[src/rtl/memory_reader.sv]
// Sweeps addresses 0..LAST_ADDRESS over a four-phase request/acknowledge handshake,
// capturing each word into buffer. Define MEMORY_READER_CHECKSUM_EN to enable the running checksum.
module memory_reader #(
    parameter int ADDRESS_WIDTH = 10,
    parameter int DATA_WIDTH    = 16,
    parameter int LAST_ADDRESS  = 1023,
    parameter int TIMEOUT       = 255
) (
    input  logic                     clock,
    input  logic                     reset,
    input  logic                     start,
    input  logic                     step,
    output logic                     request,
    output logic [ADDRESS_WIDTH-1:0] address,
    input  logic                     acknowledge,
    input  logic [DATA_WIDTH-1:0]    read_data,
    output logic [DATA_WIDTH-1:0]    buffer,
    output logic                     valid,
    output logic                     busy,
    output logic                     done,
    output logic                     error,
    output logic [DATA_WIDTH-1:0]    checksum,
    output logic [2:0]               fsm_state
);

    typedef enum logic [2:0] {
        IDLE         = 3'd0,
        REQUEST      = 3'd1,
        WAIT_RELEASE = 3'd2,
        PAUSE        = 3'd3,
        DONE         = 3'd4
    } state_t;

    localparam int TIMER_WIDTH = $clog2(TIMEOUT + 1);
    localparam logic [TIMER_WIDTH-1:0]   TIMER_LAST   = TIMER_WIDTH'(TIMEOUT - 1);
    localparam logic [TIMER_WIDTH-1:0]   TIMER_ONE    = TIMER_WIDTH'(1);
    localparam logic [ADDRESS_WIDTH-1:0] ADDRESS_LAST = ADDRESS_WIDTH'(LAST_ADDRESS);
    localparam logic [ADDRESS_WIDTH-1:0] ADDRESS_ONE  = ADDRESS_WIDTH'(1);

    state_t                 state;
    state_t                 state_next;
    logic [TIMER_WIDTH-1:0] timer;
    logic                   capture;
    logic                   expire;
    logic                   clear;
    logic                   advance;

    always_ff @(posedge clock or negedge reset) begin
        if (!reset) begin
            state <= IDLE;
        end else begin
            state <= state_next;
        end
    end

    // request is decoded from state so the asynchronous reset drops it at once.
    always_comb begin
        state_next = state;
        request    = 1'b0;
        capture    = 1'b0;
        expire     = 1'b0;
        clear      = 1'b0;
        advance    = 1'b0;
        case (state)
            IDLE, DONE: begin
                if (start) begin
                    clear      = 1'b1;
                    state_next = REQUEST;
                end
            end
            REQUEST: begin
                request = 1'b1;
                if (acknowledge) begin
                    capture    = 1'b1;
                    state_next = WAIT_RELEASE;
                end else if (timer == TIMER_LAST) begin
                    expire     = 1'b1;
                    state_next = DONE;
                end
            end
            WAIT_RELEASE: begin
                if (!acknowledge) begin
                    state_next = (address == ADDRESS_LAST) ? DONE : PAUSE;
                end
            end
            PAUSE: begin
                if (step) begin
                    advance    = 1'b1;
                    state_next = REQUEST;
                end
            end
            default: state_next = IDLE;
        endcase
    end

    assign busy      = (state != IDLE) && (state != DONE);
    assign done      = (state == DONE);
    assign fsm_state = state;

    // timer rests at zero outside REQUEST, so every request starts a fresh count.
    always_ff @(posedge clock or negedge reset) begin
        if (!reset) begin
            address <= '0;
            buffer  <= '0;
            valid   <= 1'b0;
            error   <= 1'b0;
            timer   <= '0;
        end else begin
            valid <= capture;
            timer <= (state == REQUEST) ? timer + TIMER_ONE : '0;
            if (clear) begin
                address <= '0;
            end else if (advance) begin
                address <= address + ADDRESS_ONE;
            end
            if (capture) begin
                buffer <= read_data;
            end
            if (clear) begin
                error <= 1'b0;
            end else if (expire) begin
                error <= 1'b1;
            end
        end
    end

`ifdef MEMORY_READER_CHECKSUM_EN
    logic [DATA_WIDTH-1:0] sum;

    always_ff @(posedge clock or negedge reset) begin
        if (!reset) begin
            sum <= '0;
        end else if (clear) begin
            sum <= '0;
        end else if (capture) begin
            sum <= sum + read_data;
        end
    end

    assign checksum = sum;
`else
    assign checksum = '0;
`endif

endmodule
[config.mk]
export PLATFORM = asap7
export DESIGN_NAME = memory_reader
export DESIGN_NICKNAME = d
export VERILOG_FILES = /design/src/rtl/memory_reader.sv
export SDC_FILE = /design/constraint.sdc
export NUM_CORES = 1
export LEC_CHECK = 0
export BUFFER_PORTS_ARGS = -buffer_cell BUFx2_ASAP7_75t_R
export CORE_MARGIN = 3
export CORE_UTILIZATION = 50
export CORNER = WC
export CTS_CLUSTER_SIZE = 25
export DETAILED_ROUTE_END_ITERATION = 16
export PLACE_DENSITY = 0.83
export SLEW_MARGIN = 40
export SYNTH_ARGS = -nofsm -noshare
export SYNTH_HDL_FRONTEND = slang
export SYNTH_SLANG_ARGS = --single-unit
[constraint.sdc]
# times in ps, capacitances in fF
create_clock -name clock -period 600 [get_ports clock]
set_input_delay 30 -clock clock [delete_from_list [all_inputs] [get_ports clock]]
set_output_delay 30 -clock clock [all_outputs]
set_load 2 [all_outputs]
==> results of run 1 <==
## power by group through the flow
| stage | clock, mW | sequential, mW | combinational [mW] |
|---|---|---|---|
| finish | 0.0422 | 0.0869 | 0.120 |
| detailed placement | 0 | 0.0885 | 0.119 |
| global route | 0.0444 | 0.0881 | 0.127 |
| floorplan | 0 | 0.0842 | 0.0914 |
| CTS | 0.0426 | 0.0868 | 0.121 |
| global placement | 0 | 0.0881 | 0.118 |
## flip-flops by register name, indices dropped and copies added (netlist names)
| register | cells |
|---|---|
| timer | 8 |
| address | 10 |
| buffer | 16 |
| error | 1 |
| valid | 1 |
| fsm_state | 3 |
## worst min-delay path: stages
cell	delay, ps
BUFx2	19
BUFx2	23
BUFx3	22
BUFx6f	45
## kinds of logic after synthesis
kind of cell    after synthesis  share of synthesized area, %
compound gates               30                         9.985
xor+xnor                      6                         3.395
buf+inv                      66                         12.68
flops                        39                         50.62
other cells                   2                        0.2996
simple gates                 73                         23.02
## how the worst max path moves through the flow
stage,cells after the start,slack (ps),from,to
floorplan,6,151,address[2],address[8]
global placement,5,145,address[1],address[8]
detailed placement,5,139,address[2],address[8]
CTS,3,116,fsm_state[1],request
global route,3,96,fsm_state[1],request
finish,3,112,fsm_state[1],request
## layer usage
metal | GRT usage (%) | vias to the layer above | part of all wire (%) | wire length (um)
M7 | 0 | - | 0 | 0
M6 | 0 | 0 | 0 | 0
M5 | 3.102 | 0 | 11 | 78
M4 | 1.710 | 63 | 10 | 71
M3 | 9.518 | 163 | 51 | 360
M2 | 7.638 | 1143 | 28 | 202
M1 | - | 845 | - | -
## cells in the mapped netlist (all sizes together)
library cell	number	area [sq um]
TIEHI	1	0.04374
NOR2	3	0.2624
OR5	8	0.9331
AND2	9	0.8456
AO32	1	0.1166
NAND2	8	0.6998
XOR2	2	0.3208
OR4	3	0.3062
TIELO	1	0.04374
OAI21	4	0.4666
AND3	29	2.537
BUF	27	1.983
DFFASRHQN	39	14.78
AOI21	1	0.1166
INV	39	1.720
OR3	9	0.7873
AO22	1	0.1312
OR2	4	0.3499
AO21	18	1.575
OA21	5	0.5103
XNOR2	4	0.6707
## stage by stage
step / power (mW) / utilization [%] / hold slack (ps) / instances / setup slack (ps)
floorplan: 0.1756 / - / 1.752 / 269 / 151.2
global placement: 0.2061 / 63.57 / 70.44 / 353 / 144.8
detailed placement: 0.2071 / 63.59 / 68.15 / 353 / 139.0
CTS: 0.2503 / 67.98 / 0.6876 / 380 / 116.3
global route: 0.2594 / 68.37 / 2.780 / 383 / 96.41
finish: 0.2493 / 68.37 / 4.102 / 383 / 112.0
## cell type report
class / count / area share [%]
Timing Repair Buffer: 79 / 15.44
Inverter: 39 / 4.533
Multi-Input combinational cell: 109 / 28.01
Tie cell: 55 / 6.339
Clock buffer: 8 / 2.574
Tap cell: 54 / 4.149
Sequential cell: 39 / 38.96
==> metrics.txt, run 1 <==
Root Buffer=BUFx2; Yosys reg bits=39; Combinational Power Share=48.2%; required time of the critical path=570 ps; post-CTS setup buffer count=0; first-pass GRT wire length=1049 um; hpwl dp=about 560 um; sequential share of power=34.9%; CTS HTree Levels=2; CTS tree=built; Unique masters post-synth=25; period utilization=81.34%; vias in the first global route=2055; endpoints failing setup=0; DR iter-0 viols=38; CP max-delay cell=DFFASRHQNx1; Final Max Tran Viols=0; post-route ant nets=0; die area=~190 sq um; Max IR drop VDD=about 1800 uV; number of buffers added on ports=54; fraction of layout cells with a size suffix above 1=between 30 and 40%; clock sink count=39; leakage=365.4 nW; critical path class=register to output port; Mean Syn Cell Area=approximately 0.14 sq um; Clk pwr share=between 10% and 20%; FF/Latch Area=approximately 15 sq um; reg2reg end=address[8]; Area Overhead vs Synth=29.95%; Max-slew headroom=50.90%; Congestion Overflow GR=0; RSZ-0062 raised after global routing=no; Int Pwr=0.1542 mW; WP data arrival=458 ps; Psw=0.09471 mW; cells after synthesis=216; Cell Rows=27; Clk pin slew, worst setup/hold paths=57 ps; Design Area, Final=37.95 sq um; CP Capture Type=output port; Worst R2R Path Depth=5; WL final=712 um; CP bufs+invs=2; Cell Pwr Density=roughly 6600 mW/mm^2; CTS Buffer Depth=2; TritonCTS Buffers=5; TNS Setup=0 ps; Seq/Total Area, Yosys=50.62%; Syn Std Cell Area=29.20 sq um; gr usage total=4.505%; Setup Skew=between 8 and 9 ps; DR pass1 iterations=3; critical path startpoint category=register; Antenna Cells=0; crit path max fanout=14; max incr delay on CP=139 ps; cts hold-fix bufs=19; core box area=55.51 sq um; switching share of power=37.99%; Final min period=around 490 ps; fill cell total of the finished layout=288; clock latency on the worst-skew pair=79 ps; largest net degree at the start of global routing=40; Max Cap Viol=0; crit path cell chain=AND3x1 > BUFx3 > BUFx2; Die Span Y=~14 um; worst r2r src=address[2]; DIE WIDTH=13.64 um; CP delay by family, top=flip-flops; DR vias/cell=just under 6; gpl congestion=0.5305; Placed Instance Area=35.30 sq um; Initial Util=around 53%; Final nets=349; commonest non-fill, non-tap cell in the layout=BUFx2; slew of the pin with the lowest slew margin=157.1 ps; routed length per instance=1.859 um; register-to-register setup slack=134 ps; I/O pin count=71; FMAX=2049 MHz; min-delay worst type=primary input to asynchronous set/reset pin; status=finished, final reports clean; Multi-input gate area=10.63 sq um; Hold Fails Final Rpt=0; most frequent cells in the layout=81 x BUFx2, 39 x DFFASRHQNx1, 39 x TIEHIx1; routed via count=2214; DRC errors left=0; YS warnings=1
(Power assumes the default switching activity.)
==> run 2, diff against run 1 <==
- clock period: 600 -> 450 ps (I/O delays scaled with it)
==> run 2 against run 1 <==
Global-route usage grew 0.35 points; sequential cell count unchanged; combinational power rose by 48%; register-to-register slack worse by 120 ps; clock skew up 1.8 ps; core utilization up 2.9 points; critical path depth grew 2; power up 34%; worst hold slack better by 3.3 ps; first-iteration DRC count fell by 26%; clock power is 9.0% higher.
==> metrics.txt, run 2 (same netlist as run 1, synthesis figures left out) <==
period utilization=95.85%; Die Span Y=13.64 um (unchanged); Int Pwr=0.2013 mW (was 0.1542 mW); post-layout util=71.24% (was 68.37%); Max Cap Viol=0 (unchanged); crit path max fanout=4 (was 14); WP data arrival=484 ps (was 458 ps); sequential share of power=33.2% (was 34.9%); Final nets=374 (was 349); gr usage total=4.860% (was 4.505%); Largest regs=buffer x16, address x10, timer x8 (unchanged); required time of the critical path=503 ps (was 570 ps); Largest register FFs=16 (unchanged); CP Capture Type=register (was output port); clock latency on the worst-skew pair=83 ps (was 79 ps); critical path class=register to register (was register to output port); switching share of power=39.79% (was 37.99%); number of buffers added on ports=54 (unchanged); final worst slack=18.66 ps (was 112.0 ps); commonest non-fill, non-tap cell in the layout=BUFx2 (unchanged); leakage=389.5 nW (was 365.4 nW); Max-slew headroom=61.96% (was 50.90%); TritonCTS Buffers=5 (unchanged); Psw=0.1333 mW (was 0.09471 mW); Hold Worst Slack=7.410 ps (was 4.102 ps); vias in the first global route=2264 (was 2055); Area Overhead vs Synth=35.40% (was 29.95%); Cell Pwr Density=8474 mW/mm^2 (was 6568 mW/mm^2); core box area=55.51 sq um (unchanged); Congestion Overflow GR=0 (unchanged); Antenna Cells=0 (unchanged); Root Buffer=BUFx2 (unchanged); DIE WIDTH=13.64 um (unchanged); die area=186.1 sq um (unchanged); TNS Setup=0 ps (unchanged); CTS tree=built (unchanged); Hold Fails Final Rpt=0 (unchanged); min-delay worst type=primary input to register (was primary input to asynchronous set/reset pin); slew of the pin with the lowest slew margin=121.7 ps (was 157.1 ps); Tot Pwr=0.3351 mW (was 0.2493 mW); gpl congestion=0.5620 (was 0.5305); routed via count=2389 (was 2214); critical path startpoint category=register (unchanged); CTS HTree Levels=2 (unchanged); hpwl dp=581.3 um (was 557 um); fraction of layout cells with a size suffix above 1=38.14% (was 33.43%); Placed Instance Area=36.23 sq um (was 35.30 sq um); Setup Skew=10.81 ps (was 8.992 ps); placed cell count=366 (was 353); DR iter-0 viols=28 (was 38); FMAX=2318 MHz; RSZ-0062 raised after global routing=no (unchanged); DR pass1 iterations=4 (was 3); Final min period=431.3 ps; Cell Rows=27 (unchanged); Layout Cells excl Fill=408 (was 383); most frequent cells in the layout=106 x BUFx2, 39 x DFFASRHQNx1, 39 x TIEHIx1 (was 81 x BUFx2, 39 x DFFASRHQNx1, 39 x TIEHIx1); Largest Register=buffer (unchanged); Initial Util=52.61% (unchanged); routed length per instance=1.880 um (was 1.859 um); DRC errors left=0 (unchanged); Design Area, Final=39.54 sq um (was 37.95 sq um); endpoints failing setup=0 (unchanged); Max IR drop VDD=2491 uV (was 1815 uV); post-route ant nets=0 (unchanged); Place WS=17.30 ps (was 139.0 ps); Clk pin slew, worst setup/hold paths=63 ps (was 57 ps); clock sink count=39 (unchanged); I/O pin count=71 (unchanged); largest net degree at the start of global routing=40 (unchanged); CTS Buffer Depth=2 (unchanged); DR vias/cell=5.855 (was 5.781); first-pass GRT wire length=1153 um (was 1049 um); Clk pwr share=13.7% (was 16.9%); Final Max Tran Viols=0 (unchanged); status=finished, final reports clean (unchanged); Combinational Power Share=53.1% (was 48.2%); WL final=767 um (was 712 um)
==> run 2: worst max-delay path: stages (launching register included) <==
cell and delay (ps):
DFFASRHQNx1 111, OR4x1 70, OR5x1 87, OR5x1 79
XNOR2x1 25, AND2x4 31
==> run 2: path summary, 6_finish.rpt <==
path / startpoint / endpoint / slack (ps) / cells past startpoint
worst min-delay path: read_data[15] / buffer[15] / 7 / 4
worst max register to register: address[0] / address[8] / 19 / 5
max in group asynchronous: reset / address[8] / 380 / 5
min in group asynchronous: reset / buffer[8] / 20 / 5
worst max-delay path: address[0] / address[8] / 19 / 5
worst min register to register: error / error / 83 / 1
==> run 2: final cells by class <==
cell class | count | area, sq um
Clock buffer | 6 | 0.5686
Clock inverter | 2 | 0.1750
Fill cell | 276 | 15.97
Inverter | 39 | 1.720
Multi-Input combinational cell | 109 | 10.63
Sequential cell | 39 | 14.78
Tap cell | 54 | 1.575
Tie cell | 55 | 2.406
Timing Repair Buffer | 104 | 7.684
==> run 2: metal layers <==
metal | routed length (um) | global-route usage [%]
M2 | 218 | 8.291
M3 | 410 | 11.16
M4 | 76 | 1.818
M5 | 62 | 2.112
M6 | 0 | 0
M7 | 0 | 0
==> run 2: power groups by stage <==
stage | Sequential (mW) | Clock [mW] | Combinational (mW)
2_1_floorplan | 0.112 | 0 | 0.122
3_3_place_gp | 0.115 | 0 | 0.165
3_5_place_dp | 0.116 | 0 | 0.167
4_1_cts | 0.111 | 0.0464 | 0.177
5_1_grt | 0.113 | 0.0487 | 0.188
6_report | 0.111 | 0.0460 | 0.178
==> run 2: repair_timing <==
action	in CTS	in global routing
endpoints found under the hold margin	56	8
pin swaps	0	2
hold buffers	23	8
setup buffers	3	0
endpoints found under the setup margin	1	2
==> run 3, diff against run 2 <==
- CTS_BUF_LIST: not set -> BUFx4_ASAP7_75t_R
- GPL_TIMING_DRIVEN: not set -> 0
==> run 3 against run 2 <==
Worst hold slack worse by 5.5 ps; sequential power hardly changed; design area up 1.9%; clock skew shrank 5.1 ps; critical path type unchanged; register-to-register slack lost 18 ps; sequential cell count unchanged; cell count is 2.5% higher.
==> metrics.txt, run 3 (same netlist as run 1, synthesis figures left out) <==
Congestion Overflow GR=0 (unchanged); Hold Fails Final Rpt=0 (unchanged); die area=186.1 sq um (unchanged); leakage=420.5 nW (was 389.5 nW); Area Overhead vs Synth=37.94% (was 35.40%); CTS Buffer Depth=2 (unchanged); register-to-register setup slack=0.5 ps (was 19 ps); RSZ-0062 raised after global routing=yes (was no); required time of the critical path=503 ps (about the same); Max-slew headroom=67.59% (was 61.96%); hpwl dp=571.5 um (was 581.3 um); DIE WIDTH=13.64 um (unchanged); Layout Cells excl Fill=418 (was 408); Antenna Cells=0 (unchanged); Final nets=384 (was 374); WL final=764 um (was 767 um); commonest non-fill, non-tap cell in the layout=BUFx2 (unchanged); Cell Rows=27 (unchanged); Clk pin slew, worst setup/hold paths=37 ps (was 63 ps); Initial Util=52.61% (unchanged); vias in the first global route=2315 (was 2264); critical path class=register to register (unchanged); Die Span Y=13.64 um (unchanged); WP data arrival=502 ps (was 484 ps); endpoints failing setup=0 (unchanged); CTS HTree Levels=2 (unchanged); core box area=55.51 sq um (unchanged); CTS tree=built (unchanged); number of buffers added on ports=54 (unchanged); fraction of layout cells with a size suffix above 1=39.84% (was 38.14%); placed cell count=377 (was 366); Max IR drop VDD=1812 uV (was 2491 uV); slew of the pin with the lowest slew margin=103.7 ps (was 121.7 ps); clock sink count=39 (unchanged); DR pass1 iterations=2 (was 4); post-layout util=72.58% (was 71.24%); post-route ant nets=0 (unchanged); Max Cap Viol=0 (unchanged); Setup Skew=5.741 ps (was 10.81 ps); FMAX=2225 MHz (was 2318 MHz); Cell Pwr Density=8290 mW/mm^2 (was 8474 mW/mm^2); DR vias/cell=5.711 (was 5.855); crit path max fanout=6 (was 4); I/O pin count=71 (unchanged); critical path startpoint category=register (unchanged); CP Capture Type=register (unchanged); min-delay worst type=primary input to asynchronous set/reset pin (was primary input to register); Largest Register=buffer (unchanged); Root Buffer=BUFx4 (was BUFx2); most frequent cells in the layout=110 x BUFx2, 39 x DFFASRHQNx1, 39 x TIEHIx1 (was 106 x BUFx2, 39 x DFFASRHQNx1, 39 x TIEHIx1); Largest regs=buffer x16, address x10, timer x8 (unchanged); gr usage total=4.906% (was 4.860%); routed via count=2387 (was 2389); largest net degree at the start of global routing=40 (unchanged); clock latency on the worst-skew pair=81 ps (was 83 ps); DR iter-0 viols=53 (was 28); Largest register FFs=16 (unchanged); first-pass GRT wire length=1154 um (was 1153 um); Design Area, Final=40.28 sq um (was 39.54 sq um); Final min period=449.5 ps (was 431.3 ps); status=finished, final reports clean (unchanged); TritonCTS Buffers=5 (unchanged); gpl congestion=0.5300 (was 0.5620); Final Max Tran Viols=0 (unchanged); routed length per instance=1.828 um (was 1.880 um); period utilization=99.88% (was 95.85%); DRC errors left=0 (unchanged); Placed Instance Area=37.05 sq um (was 36.23 sq um); Tot Pwr=0.3339 mW (was 0.3351 mW)
==> run 3: path summary, 6_finish.rpt <==
kind | startpoint | end | depth (start not counted)
max | address[2] | address[8] | 6
min | reset | buffer[1] | 4
max reg2reg | address[2] | address[8] | 6
min reg2reg | error | error | 1
max in group asynchronous | reset | address[7] | 4
min in group clock | acknowledge | buffer[2] | 3
==> run 3: critical path, cell delays in order, from the launching register on <==
cell,delay (ps)
DFFASRHQNx1,101
OR4x1,72
OR5x1,76
BUFx3,39
OR5x1,74
XNOR2x1,26
AND2x4,31
==> run 3: stage by stage <==
step	TNS, ps	hold WS (ps)	setup slack [ps]
6_report	0	1.951	0.5457
4_1_cts	0	1.390	0.5511
2_1_floorplan	0	-5.748	1.199
3_5_place_dp	-16.35	61.54	-15.83
3_3_place_gp	-13.38	63.23	-13.38
5_1_grt	-8.327	0.7912	-6.569
==> run 3: layer usage <==
metal	up-vias	global-route usage (%)	wire [um]
M7	-	0	0
M6	0	0	0
M5	0	2.816	78
M4	64	1.645	77
M3	164	11.32	405
M2	1244	7.883	202
M1	915	-	-
==> run 3: cell type report <==
| cell class | count | area (sq um) |
|---|---|---|
| Buffer | 27 | 1.997 |
| Clock buffer | 5 | 0.5103 |
| Clock inverter | 3 | 0.2333 |
| Fill cell | 305 | 15.22 |
| Inverter | 39 | 1.720 |
| Multi-Input combinational cell | 109 | 10.63 |
| Sequential cell | 39 | 14.78 |
| Tap cell | 54 | 1.575 |
| Tie cell | 55 | 2.406 |
| Timing Repair Buffer | 87 | 6.430 |
==> run 3: timing repair <==
action,4_1_cts,5_1_grt
endpoints found under the setup margin,2,4
endpoints found under the hold margin,56,0
hold buffers,22,0
setup buffers,3,8
pin swaps,2,1
==> run 3: report_power, final <==
group	internal, mW	switching (mW)
registers	0.100	0.0107
logic	0.0832	0.0933
clock network	0.0181	0.0277
